$ cat config.mk
export PLATFORM = asap7
export DESIGN_NAME = imem_loader_flat
export DESIGN_NICKNAME = d
export VERILOG_FILES = /design/src/rtl/imem_loader_if.sv /design/src/rtl/imem_loader.sv /design/src/flat_wrapper.sv
export SDC_FILE = /design/constraint.sdc
export NUM_CORES = 1
export LEC_CHECK = 0
export ABC_AREA = 1
export BUFFER_PORTS_ARGS = -buffer_cell BUFx2_ASAP7_75t_R
export CAP_MARGIN = 5
export CELL_PAD_IN_SITES_DETAIL_PLACEMENT = 0
export CELL_PAD_IN_SITES_GLOBAL_PLACEMENT = 2
export CORE_ASPECT_RATIO = 0.9
export CORE_UTILIZATION = 43
export CORNER = WC
export CTS_BUF_LIST = BUFx4_ASAP7_75t_R
export DETAILED_ROUTE_END_ITERATION = 8
export PLACE_DENSITY_LB_ADDON = 0.1
export SETUP_SLACK_MARGIN = 20.0
export SLEW_MARGIN = 20
export SYNTH_ARGS = -nofsm -noshare
export SYNTH_HDL_FRONTEND = slang
export SYNTH_SLANG_ARGS = --single-unit
$ cat constraint.sdc
# times in ps, capacitances in fF
create_clock -name clk -period 750 [get_ports clk]
set_input_delay 75 -clock clk [delete_from_list [all_inputs] [get_ports clk]]
set_output_delay 75 -clock clk [all_outputs]
set_load 0.5 [all_outputs]
$ cat src/rtl/imem_loader_if.sv
// Byte-stream and instruction-memory write signals shared by imem_loader and its environment.
// The stream source is the master; the loader (which also drives the imem write port) is the slave.
interface imem_loader_if #(
   parameter int ADDR_W = 10
);
   logic              s_valid;
   logic              s_ready;
   logic [7:0]        s_data;
   logic              s_last;
   logic              imem_we;
   logic [ADDR_W-1:0] imem_addr;
   logic [31:0]       imem_wdata;

   modport master (
      output s_valid, s_data, s_last,
      input  s_ready, imem_we, imem_addr, imem_wdata
   );

   modport slave (
      input  s_valid, s_data, s_last,
      output s_ready, imem_we, imem_addr, imem_wdata
   );
endinterface

$ cat src/rtl/imem_loader.sv
// Boot loader: zero-fills imem, then packs a little-endian byte stream into 32-bit words and releases the core.
// Optional running checksum of loaded words is enabled by defining IMEM_LOADER_CHECKSUM_EN.
module imem_loader #(
   parameter int DEPTH  = 1024,
   parameter int ADDR_W = $clog2(DEPTH)
) (
   input  logic            clk,
   input  logic            rst,
   imem_loader_if.slave    bus,
   output logic            cpu_rst,
   output logic            done,
   output logic            overflow,
   output logic [ADDR_W:0] word_count,
   output logic [31:0]     checksum
);

   typedef enum logic [2:0] {
      S_CLEAR,
      S_LOAD,
      S_FINISH,
      S_DONE,
      S_ERR
   } state_t;

   localparam logic [ADDR_W:0] DEPTH_C = (ADDR_W+1)'(DEPTH);

   state_t            state_reg,    state_next;
   logic [ADDR_W:0]   clr_cnt_reg,  clr_cnt_next;
   logic [1:0]        lane_reg,     lane_next;
   logic [31:0]       buf_reg,      buf_next;
   logic              s_ready_reg,  s_ready_next;
   logic              we_reg,       we_next;
   logic [ADDR_W-1:0] addr_reg,     addr_next;
   logic [31:0]       wdata_reg,    wdata_next;
   logic              cpu_rst_reg,  cpu_rst_next;
   logic              done_reg,     done_next;
   logic              ovf_reg,      ovf_next;
   logic [ADDR_W:0]   wc_reg,       wc_next;

   logic        fire;
   logic        wc_full;
   logic        word_done;
   logic [31:0] word_asm;

   // s_ready_reg is only ever high in LOAD, so it doubles as the state qualifier.
   assign fire      = bus.s_valid && s_ready_reg;
   assign wc_full   = (wc_reg == DEPTH_C);
   assign word_done = fire && !wc_full && ((lane_reg == 2'd3) || bus.s_last);

   // Lanes above the current byte are still zero in buf_reg, which gives the s_last zero padding.
   generate
      for (genvar gi = 0; gi < 4; gi++) begin : g_lane
         assign word_asm[8*gi +: 8] = (lane_reg == 2'(gi)) ? bus.s_data : buf_reg[8*gi +: 8];
      end
   endgenerate

   always_ff @(posedge clk or negedge rst) begin
      if (!rst) begin
         state_reg   <= S_CLEAR;
         clr_cnt_reg <= '0;
         lane_reg    <= '0;
         buf_reg     <= '0;
         s_ready_reg <= 1'b0;
         we_reg      <= 1'b0;
         addr_reg    <= '0;
         wdata_reg   <= '0;
         cpu_rst_reg <= 1'b1;
         done_reg    <= 1'b0;
         ovf_reg     <= 1'b0;
         wc_reg      <= '0;
      end else begin
         state_reg   <= state_next;
         clr_cnt_reg <= clr_cnt_next;
         lane_reg    <= lane_next;
         buf_reg     <= buf_next;
         s_ready_reg <= s_ready_next;
         we_reg      <= we_next;
         addr_reg    <= addr_next;
         wdata_reg   <= wdata_next;
         cpu_rst_reg <= cpu_rst_next;
         done_reg    <= done_next;
         ovf_reg     <= ovf_next;
         wc_reg      <= wc_next;
      end
   end

   always_comb begin
      state_next   = state_reg;
      clr_cnt_next = clr_cnt_reg;
      lane_next    = lane_reg;
      buf_next     = buf_reg;
      s_ready_next = s_ready_reg;
      we_next      = 1'b0;
      addr_next    = addr_reg;
      wdata_next   = wdata_reg;
      cpu_rst_next = cpu_rst_reg;
      done_next    = done_reg;
      ovf_next     = ovf_reg;
      wc_next      = wc_reg;

      case (state_reg)
         S_CLEAR: begin
            s_ready_next = 1'b0;
            if (clr_cnt_reg == DEPTH_C) begin
               state_next   = S_LOAD;
               s_ready_next = 1'b1;
            end else begin
               we_next      = 1'b1;
               addr_next    = clr_cnt_reg[ADDR_W-1:0];
               wdata_next   = '0;
               clr_cnt_next = clr_cnt_reg + 1'b1;
            end
         end
         S_LOAD: begin
            if (fire && wc_full) begin
               ovf_next     = 1'b1;
               s_ready_next = 1'b0;
               state_next   = S_ERR;
            end else if (word_done) begin
               we_next    = 1'b1;
               addr_next  = wc_reg[ADDR_W-1:0];
               wdata_next = word_asm;
               wc_next    = wc_reg + 1'b1;
               buf_next   = '0;
               lane_next  = '0;
               if (bus.s_last) begin
                  state_next   = S_FINISH;
                  s_ready_next = 1'b0;
               end
            end else if (fire) begin
               buf_next  = word_asm;
               lane_next = lane_reg + 1'b1;
            end
         end
         S_FINISH: begin
            s_ready_next = 1'b0;
            cpu_rst_next = 1'b0;
            done_next    = 1'b1;
            state_next   = S_DONE;
         end
         S_DONE, S_ERR: begin
            s_ready_next = 1'b0;
         end
         default: begin
            state_next   = S_ERR;
            s_ready_next = 1'b0;
         end
      endcase
   end

`ifdef IMEM_LOADER_CHECKSUM_EN
   logic [31:0] sum_reg;

   always_ff @(posedge clk or negedge rst) begin
      if (!rst) begin
         sum_reg <= '0;
      end else if (word_done) begin
         sum_reg <= sum_reg + word_asm;
      end
   end

   assign checksum = sum_reg;
`else
   assign checksum = '0;
`endif

   assign bus.s_ready    = s_ready_reg;
   assign bus.imem_we    = we_reg;
   assign bus.imem_addr  = addr_reg;
   assign bus.imem_wdata = wdata_reg;
   assign cpu_rst        = cpu_rst_reg;
   assign done           = done_reg;
   assign overflow       = ovf_reg;
   assign word_count     = wc_reg;

endmodule
$ cat src/flat_wrapper.sv
// flat-port wrapper written by rule: the top's interface ports become plain ports
module imem_loader_flat 
#(
   parameter int DEPTH  = 1024,
   parameter int ADDR_W = $clog2(DEPTH)
)
  (clk, rst, cpu_rst, done, overflow, word_count, checksum, bus_s_valid, bus_s_data, bus_s_last, bus_s_ready, bus_imem_we, bus_imem_addr, bus_imem_wdata);
  imem_loader_if #(.ADDR_W(ADDR_W)) bus_i ();
  input  logic clk;
  input  logic rst;
  output logic cpu_rst;
  output logic done;
  output logic overflow;
  output logic [ADDR_W:0] word_count;
  output logic [31:0] checksum;
  input wire logic [$bits(bus_i.s_valid)-1:0] bus_s_valid;
  input wire logic [$bits(bus_i.s_data)-1:0] bus_s_data;
  input wire logic [$bits(bus_i.s_last)-1:0] bus_s_last;
  output wire logic [$bits(bus_i.s_ready)-1:0] bus_s_ready;
  output wire logic [$bits(bus_i.imem_we)-1:0] bus_imem_we;
  output wire logic [$bits(bus_i.imem_addr)-1:0] bus_imem_addr;
  output wire logic [$bits(bus_i.imem_wdata)-1:0] bus_imem_wdata;
  assign bus_i.s_valid = bus_s_valid;
  assign bus_i.s_data = bus_s_data;
  assign bus_i.s_last = bus_s_last;
  assign bus_s_ready = bus_i.s_ready;
  assign bus_imem_we = bus_i.imem_we;
  assign bus_imem_addr = bus_i.imem_addr;
  assign bus_imem_wdata = bus_i.imem_wdata;
  imem_loader #(.DEPTH(DEPTH), .ADDR_W(ADDR_W)) u_core (.clk(clk), .rst(rst), .bus(bus_i), .cpu_rst(cpu_rst), .done(done), .overflow(overflow), .word_count(word_count), .checksum(checksum));
endmodule
==> run metrics, run 1 <==
status completed; DIE AREA 264.4 µm²; post-CTS sizing 0; WL M3 806 µm; area of the multi-input gates 38.45 µm²; HPWL Detailed 1.164 mm; f_max 1.712 GHz; DRC Markers 0; worst-path fanout max 42; area leader, netlist DFFASRHQNx1; register area 40.18 µm²; CP startpoint kind flip-flop; Worst R2R Path Depth 8; max_slew headroom 0.2267; dpl cell area 96.84 µm²; Clock Tree Buf Depth 2; Final Max Tran Viols 0; cells after synthesis 617; CP required 813 ps; reg2reg setup slack 166 ps; critical path class reg -> reg; Critical Path Slowest Stage Cell DFFASRHQNx1; num ports 102; antenna cells 0; Cell Pwr Density 1817 mW/mm²; Layout Utilization 0.4994; Die W 17.03 µm; # H-tree levels 3; DR vias 5560; TritonCTS buffer count 9; Routed Wire Length 1.636 mm; Final Setup Violations 0; synth-to-layout area growth 13.08%; skew final 7.544 ps; final worst slack 165.9 ps; postcts setup bufs 0; M2 WL 650 µm; worst hold path type in -> reg; Synth Cell Area 87.41 µm²; core footprint 197.9 µm²; CTS Root Buffer Type BUFx4; RD Place Congestion 0.5351; DRT antenna net count 0; critical path endpoint category flip-flop; delay-heaviest family, CP simple AND/OR/NAND/NOR gates; min cycle time layout 584.1 ps; nets@finish 797; Pre-antenna DRT Iters 3; WL per Instance 1.849 µm; vias in the first global route 5329; Crit path buffers/inverters 1; cts hold-fix bufs 0; fillers 1106; register area share after synthesis 0.4597; total gr overflow 0; CTS tree done; CP arrival 647 ps; MaxCap Viol Count 0; CP Depth 8; Cell Rows 49; total global-route track usage 0.07732; Yosys warning total 1; fin crit share 0.7788; pre-CTS setup slack 168.0 ps; CP peak stage delay 136 ps; Sink Count 106; Worst-Margin Slew 247.4 ps; fraction of layout cells with a size suffix above 1 0.1868; Syn Area/Cell 0.1417 µm²; worst path cell trace NAND2x1 > NOR2x1 > NAND3x1 > NAND2x2 > OAI21x1 > BUFx3 > NOR2x1 > AOI21x1; Iter 0 DRT Violations 118; TNS Setup 0 ps; maximum vdd drop 0.8074 mV; M4 wire len 124 µm; chip height 15.53 µm; Seq cells post-synth 106; IO Port Bufs 69; latest clock arrival within the worst-skew pair 98 ps; Leakage 1027 nW; most used cells in the layout excluding fill and tap cells DFFASRHQNx1, TIEHIx1, NOR2x1; vias per cell 6.282; main area contributors after synthesis DFFASRHQNx1, NOR2x1, NAND2x1; Starting Density 0.4417; hold depth 3; top cell type's share of synthesized area 0.4597; Clock transition at path regs 45 ps; RSZ-0062 raised after global routing no; CP dominant cell by count NOR2x1; Final Cell Area 98.84 µm²; Distinct cells, synth 28; Fin Hold WS 20.98 ps; largest net degree at the start of global routing 64; Final Hold Vio Count 0; first-pass GRT wire length 2.651 mm
## through the flow
stage | std cells | total power [W]
CTS | 880 | 0.0001807
global route | 885 | 0.0001866
detailed placement | 867 | 0.0001214
floorplan | 753 | 0.0001166
finish | 885 | 0.0001796
global placement | 867 | 0.0001212
## routing by layer
| metal | vias to the layer above | track usage | part of all wire |
|---|---|---|---|
| M1 | 2110 | - | - |
| M5 | 0 | 0.01923 | 0.033 |
| M7 | - | 0 | 0 |
| M6 | 0 | 0 | 0 |
| M4 | 63 | 0.02800 | 0.076 |
| M2 | 3129 | 0.1775 | 0.40 |
| M3 | 258 | 0.1546 | 0.49 |
## layout make-up
| class | instances | share of cell area |
|---|---|---|
| tap | 98 | 0.02891 |
| clock buffer | 9 | 0.009293 |
| timing repair buffer | 81 | 0.06550 |
| inverter | 82 | 0.03673 |
| multi-input combinational | 367 | 0.3890 |
| clock inverter | 4 | 0.002950 |
| sequential | 106 | 0.4065 |
| tie | 138 | 0.06107 |
## logic make-up (layout without fill, tap and decap cells)
kind of cell / Yosys count / in the layout / share of synthesized area
AO/OA/AOI/OAI: 151 / 151 / 0.1970
flip-flops: 106 / 106 / 0.4597
buffers and inverters: 142 / 176 / 0.09942
other: 2 / 138 / 0.001001
AND/OR/NAND/NOR: 201 / 201 / 0.2153
XOR/XNOR: 15 / 15 / 0.02752
## synth_stat cells, drive strengths merged
cell / n
DFFASRHQN: 106
NOR2: 99
INV: 82
NAND2: 74
BUF: 60
OAI21: 43
AO21: 41
OAI22: 33
AOI21: 20
XOR2: 15
OA21: 13
AND2: 9
AND3: 8
NAND3: 5
OR3: 3
NOR3: 2
AND4: 1
AOI22: 1
TIEHI: 1
TIELO: 1
## where the power goes
group	switching [W]	leakage, nW	internal [W]
clock network	0.0000419	19.1	0.0000187
registers	0.00000118	287	0.000103
logic	0.00000955	721	0.00000441
## worst register-to-register path: cells and delay by family, from the launching register on
kind | cells | stage delay (ps)
compound gates | 2 | 56
simple gates | 5 | 240
buf+inv | 1 | 118
flops | 1 | 136
## path summary, 6_finish.rpt
kind / start / end
max: u_core.word_count[6] / u_core.bus.imem_addr[5]
min: bus_s_last / u_core.lane_reg[1]
max reg2reg: u_core.word_count[6] / u_core.bus.imem_addr[5]
min reg2reg: u_core.bus.imem_wdata[15] / u_core.bus.imem_wdata[15]
max in group asynchronous: rst / u_core.buf_reg[24]
min in group asynchronous: rst / u_core.cpu_rst
(Power assumes the default switching activity.)
==> inputs of run 2 (changes only) <==
- ABC_AREA: 1 -> 0
- CORE_UTILIZATION: 43 -> 36
- clock period: 750 -> 518 ps (I/O delays scaled with it)
==> run 2 against run 1 <==
  * Cell area fell by 5.8%
  * Hold slack worse by 14 ps
  * Register-to-register slack worse by 130 ps
  * Via count rose by 0.22%
  * Clock power is 57% higher
  * Final cell count fell by 6.4%
  * Sequential cell count is the same
  * Sequential power increased by 45%
==> run metrics, run 2 <==
status completed; total global-route track usage 0.07748 (+0.0001599); min cycle time layout 483.5 ps (-100.6 ps); Routed Wire Length 1.809 mm (+11%); DIE AREA 284.3 µm² (+7.5%); # H-tree levels 3 (unchanged); maximum vdd drop 1.646 mV (+100%); RD Place Congestion 0.5498 (+2.7%); register area share after synthesis 0.5056 (+0.04588); CP required 587 ps (-226 ps); Cell Pwr Density 3066 mW/mm² (+69%); Clock transition at path regs 49 ps (+5 ps); skew final 8.287 ps (+0.7436 ps); GRT Max-Usage Layer M2; TritonCTS buffer count 9 (unchanged); TNS Setup 0 ps (unchanged); Placed Cells 806 (-7.0%); Pre-antenna DRT Iters 4 (+1); IO Port Bufs 69 (unchanged); Starting Density 0.3698 (-0.07185); total gr overflow 0 (unchanged); fin crit share 0.9333 (+0.1545); critical path endpoint category flip-flop; hold endpoint u_core.buf_reg[1]; most used cells in the layout excluding fill and tap cells DFFASRHQNx1, TIEHIx1, BUFx2; first-pass GRT wire length 2.777 mm (+4.8%); top cell type's share of synthesized area 0.5056 (+0.04588); Worst R2R Path Depth 6 (-2); Seq cells post-synth 106 (unchanged); CTS Root Buffer Type BUFx4; CP arrival 552 ps (-95 ps); WL per Instance 2.185 µm (+18%); HPWL Detailed 1.283 mm (+10%); Die W 17.66 µm (+3.7%); worst-path fanout max 21 (-50%); DRT antenna net count 0 (unchanged); Final Hold Vio Count 0 (unchanged); MaxCap Viol Count 0 (unchanged); Synth async-reset ratio 1.000 (unchanged); DR vias 5572 (+0.22%); worst hold path type in -> reg; max_slew headroom 0.4114 (+0.1847); critical path class reg -> reg; Syn Area/Cell 0.1497 µm² (+5.7%); num ports 102 (unchanged); vias per cell 6.729 (+7.1%); chip height 16.10 µm (+3.7%); Fin Hold WS 7.196 ps (-13.79 ps); f_max 2.068 GHz (+21%); fraction of layout cells with a size suffix above 1 0.2479 (+0.06115); reg2reg setup slack 35 ps (-131 ps); Final Cell Area 93.11 µm² (-5.8%); fillers 1124 (+1.6%); synth-to-layout area growth 17.15%; antenna cells 0 (unchanged); Non-Filler Instances 828 (-6.4%); Yosys warning total 1 (unchanged); RSZ-0062 raised after global routing no; M4 Track Usage GR 0.03109 (+0.003089); cells after synthesis 531 (-14%); Distinct cells, synth 30 (+7.1%); Cell Rows 51 (+4.1%); postcts setup bufs 0 (unchanged); Critical R2R Launch u_core.state_reg[1]; DRC Markers 0 (unchanged); Iter 0 DRT Violations 139 (+18%); CP startpoint kind flip-flop; Clock Tree Buf Depth 2 (unchanged); CTS tree done; latest clock arrival within the worst-skew pair 100 ps (+2 ps); hold depth 4 (+1); most frequent cell after synthesis DFFASRHQNx1; largest net degree at the start of global routing 40 (-38%); Final Setup Violations 0 (unchanged); M2 Use GR 0.2010 (+0.02351); Worst-Margin Slew 188.4 ps (-59.09 ps); dpl cell area 91.14 µm² (-5.9%); Worst Hold Launch bus_s_data[1]; Leakage 905.8 nW (-12%); routing usage on M3 0.1362 (-0.01840); Sink Count 106 (unchanged); core footprint 214.9 µm² (+8.6%); Worst R2R End u_core.bus.imem_wdata[13]; Synth Cell Area 79.48 µm² (-9.1%); vias in the first global route 5074 (-4.8%); Final Max Tran Viols 0 (unchanged); top cells by count, synth DFFASRHQNx1, INVx1, BUFx2; area leader, netlist DFFASRHQNx1; Top FF cell, synth DFFASRHQNx1; nets@finish 733 (-8.0%); Layout Utilization 0.4333 (-0.06617); main area contributors after synthesis DFFASRHQNx1, OAI21x1, BUFx2
run 2: cell count changes after synthesis, moves of 8 or more:
cell and change:
AOI21x1 -18, AO221x1 +10, NAND2x2 -9, XOR2x2 -8, NOR2x1 -75, AND2x2 +10
AND3x1 +14, OAI22x1 -10, BUFx2 +14, OR4x1 +37, XNOR2x2 +10, NAND2x1 -56
run 2: per-layer routing:
metal / wire length (µm) / vias to the layer above
M6: 0 / 0
M7: 0 / -
M5: 45 / 0
M4: 190 / 48
M3: 804 / 355
M2: 768 / 3156
M1: - / 2013
run 2: kinds of logic (layout without fill, tap and decap cells):
| kind of cell | Yosys count | count (layout) | synth area share |
|---|---|---|---|
| buffers and inverters | 138 | 197 | 0.1038 |
| AOI/OAI and AO/OA | 133 | 133 | 0.1930 |
| other | 2 | 138 | 0.001101 |
| and+or+nand+nor | 134 | 134 | 0.1600 |
| xor gates and xnor gates | 18 | 18 | 0.03651 |
| DFF | 106 | 106 | 0.5056 |
run 2: area by class of cell:
cell class	instances	area, µm²	area share
Clock inverter	7	0.5686	0.006107
Sequential cell	106	40.18	0.4316
Tap cell	102	2.974	0.03194
Tie cell	138	6.036	0.06483
Clock buffer	9	0.9185	0.009865
Inverter	73	3.208	0.03445
Multi-Input combinational cell	285	30.95	0.3324
Timing Repair Buffer	108	8.267	0.08879
run 2: repair_timing:
action	4_1_cts	5_1_grt
gates resized for setup	0	3
endpoints found under the setup margin	0	2
hold buffers	5	1
hold endpoints to repair	41	1
run 2: stage by stage:
step | setup WS [ps] | power (W)
4_1_cts | 28.49 | 0.0002883
3_5_place_dp | 36.47 | 0.0001938
3_3_place_gp | 40.48 | 0.0001935
2_1_floorplan | 51.64 | 0.0001833
5_1_grt | 26.43 | 0.0002970
6_report | 34.55 | 0.0002855
run 2: worst max-delay path by stage:
stage	start	to	slack, ps	depth (start not counted)
detailed placement	u_core.state_reg[1]	u_core.word_count[10]	36	6
CTS	u_core.state_reg[1]	u_core.word_count[10]	28	6
global route	u_core.state_reg[1]	u_core.word_count[10]	26	6
floorplan	u_core.state_reg[2]	u_core.clr_cnt_reg[9]	52	6
finish	u_core.state_reg[1]	u_core.bus.imem_wdata[13]	35	6
global placement	u_core.state_reg[1]	u_core.word_count[10]	40	6
run 2: report_power, final:
| part | total [W] | switching, W | internal [W] |
|---|---|---|---|
| Combinational | 0.0000396 | 0.0000235 | 0.0000155 |
| Sequential | 0.000151 | 0.00000552 | 0.000145 |
| Clock | 0.0000952 | 0.0000654 | 0.0000298 |
run 2: critical path, stage by stage (launching register included):
cell	delay [ps]
DFFASRHQNx1	114
NAND2x2	36
OR4x1	72
AO211x2	49
BUFx2	71
OR5x1	88
OAI21x1	16
==> inputs of run 3 (changes only) <==
- BUFFER_PORTS_ARGS: -buffer_cell BUFx2_ASAP7_75t_R -> -buffer_cell BUFx4_ASAP7_75t_R
==> run 3 against run 2 <==
  * Highest routed layer unchanged
  * Via count grew 1.4%
  * Cell area grew 2.7%
  * Wire length shrank 1.9%
  * Sequential share of layout area shrank 1.1 points
  * Total power grew 1.2%
  * Final cell count grew 0.24%
  * Core utilization grew 1.2 points
  * Maximum frequency grew 0.60%
  * Register-to-register slack gained 3 ps
  * Combinational power grew 11%
  * Global-route usage shrank 0.12 points
  * Clock power shrank 1%
==> run metrics, run 3 (same netlist as run 2, synthesis figures left out) <==
fraction of layout cells with a size suffix above 1 0.2486 (+0.0006925); TritonCTS buffer count 9 (unchanged); HPWL Detailed 1.285 mm (+0.16%); fin crit share 0.9277 (-0.005610); critical path endpoint category flip-flop; delay-heaviest family, CP simple AND/OR/NAND/NOR gates; chip height 16.10 µm (unchanged); CP startpoint kind flip-flop; CTS Root Buffer Type BUFx4; IO Port Bufs 69 (unchanged); Worst R2R Path Depth 6 (unchanged); Clock Tree Buf Depth 2 (unchanged); DRT antenna net count 0 (unchanged); Critical R2R Launch u_core.state_reg[1]; first-pass GRT wire length 2.758 mm (-0.68%); Pre-antenna DRT Iters 4 (unchanged); latest clock arrival within the worst-skew pair 99 ps (about the same); Clock transition at path regs 44 ps (-5 ps); synth-to-layout area growth 20.34%; WL per Instance 2.139 µm (-2.1%); Iter 0 DRT Violations 152 (+9.4%); max_slew headroom 0.5525 (+0.1412); Final Hold Vio Count 0 (unchanged); CTS tree done; RSZ-0062 raised after global routing no; CP startpoint u_core.state_reg[1]; core footprint 214.9 µm² (unchanged); total global-route track usage 0.07627 (-0.001213); total gr overflow 0 (unchanged); DIE AREA 284.3 µm² (unchanged); postcts setup bufs 0 (unchanged); worst path cell trace NAND2x2 > OR4x1 > AO211x2 > BUFx3 > OR5x1 > XNOR2x2; worst hold path type in -> async; critical path class reg -> reg; TNS Setup 0 ps (unchanged); CP arrival 554 ps (+2 ps); Die W 17.66 µm (unchanged); RD Place Congestion 0.5631 (+2.4%); Cell Rows 51 (unchanged); reg2reg setup slack 37 ps (+3 ps); largest net degree at the start of global routing 61 (+53%); Layout Utilization 0.4451 (+0.01181); nets@finish 735 (+0.27%); Cell Pwr Density 3019 mW/mm² (-1.5%); Final Setup Violations 0 (unchanged); MaxCap Viol Count 0 (unchanged); num ports 102 (unchanged); # H-tree levels 3 (unchanged); vias per cell 6.807 (+1.2%); Worst R2R End u_core.word_count[10]; CP required 592 ps (+5 ps); DR vias 5650 (+1.4%); most used cells in the layout excluding fill and tap cells DFFASRHQNx1, TIEHIx1, BUFx4; Leakage 990.6 nW (+9.4%); Routed Wire Length 1.775 mm (-1.9%); maximum vdd drop 1.418 mV (-14%); skew final 8.148 ps (-0.1396 ps); CP peak stage delay 113 ps (about the same); Worst-Margin Slew 143.2 ps (-45.17 ps); antenna cells 0 (unchanged); DRC Markers 0 (unchanged); Sink Count 106 (unchanged); post-CTS sizing 0 (unchanged); status completed; vias in the first global route 5111 (+0.73%); Final Max Tran Viols 0 (unchanged); worst-path fanout max 19 (-9.5%); Crit path buffers/inverters 1 (unchanged); Critical Path Slowest Stage Cell DFFASRHQNx1; min cycle time layout 480.5 ps (-2.906 ps); f_max 2.081 GHz (+0.60%); Starting Density 0.3698 (unchanged)
[run 3: changes by cell type in the layout (fill, tap and decap cells not counted), sizes merged]
cell / change
BUF: +2
[run 3: layer usage]
layer  wire (µm)  vias up  part of all wire  global-route usage
M1             -     2016                 -                   -
M2           782     3260              0.44              0.1992
M3           779      320              0.44              0.1334
M4           168       54             0.095             0.02913
M5            44        0             0.025             0.01626
M6             0        0                 0                   0
M7             0        -                 0                   0
[run 3: power breakdown]
part	switching, W	internal, W	total (W)
sequential	0.00000567	0.000145	0.000151
combinational	0.0000235	0.0000196	0.0000438
clock	0.0000647	0.0000294	0.0000941
total	0.0000939	0.000194	0.000289
[run 3: repair_timing]
item	CTS	global route
hold buffers	2	2
setup endpoints to repair	0	0
hold endpoints to repair	8	4
[run 3: worst reg2reg max path, delay by kind of cell (launching register included)]
kind	cells	stage delay [ps]
AND/OR/NAND/NOR	3	188
flip-flops	1	113
AO/OA/AOI/OAI	1	56
buffers and inverters	1	55
XOR/XNOR	1	46
[run 3: worst max-delay path by stage]
stage | endpoint | cells after the start
global placement | u_core.word_count[10] | 6
detailed placement | u_core.word_count[10] | 6
finish | u_core.word_count[10] | 6
CTS | u_core.word_count[10] | 6
global route | u_core.word_count[10] | 6
floorplan | u_core.clr_cnt_reg[9] | 6
[run 3: area by class of cell]
class / count / area [µm²]
Fill cell: 1149 / 119.3
Sequential cell: 106 / 40.18
Tie cell: 138 / 6.036
Clock inverter: 7 / 0.5395
Timing Repair Buffer: 110 / 10.85
Inverter: 73 / 3.193
Multi-Input combinational cell: 285 / 30.95
Clock buffer: 9 / 0.9185
Tap cell: 102 / 2.974
[run 3: per-stage QoR]
stage	setup slack, ps	instances	area, µm²	hold slack (ps)	total power [W]
floorplan	51.64	667	85.42	8.958	0.0001833
global placement	48.04	808	93.25	81.14	0.0001970
detailed placement	42.51	808	93.25	82.45	0.0001973
CTS	34.61	826	94.86	12.95	0.0002905
global route	22.18	830	95.64	8.555	0.0002998
finish	37.45	830	95.64	16.39	0.0002888
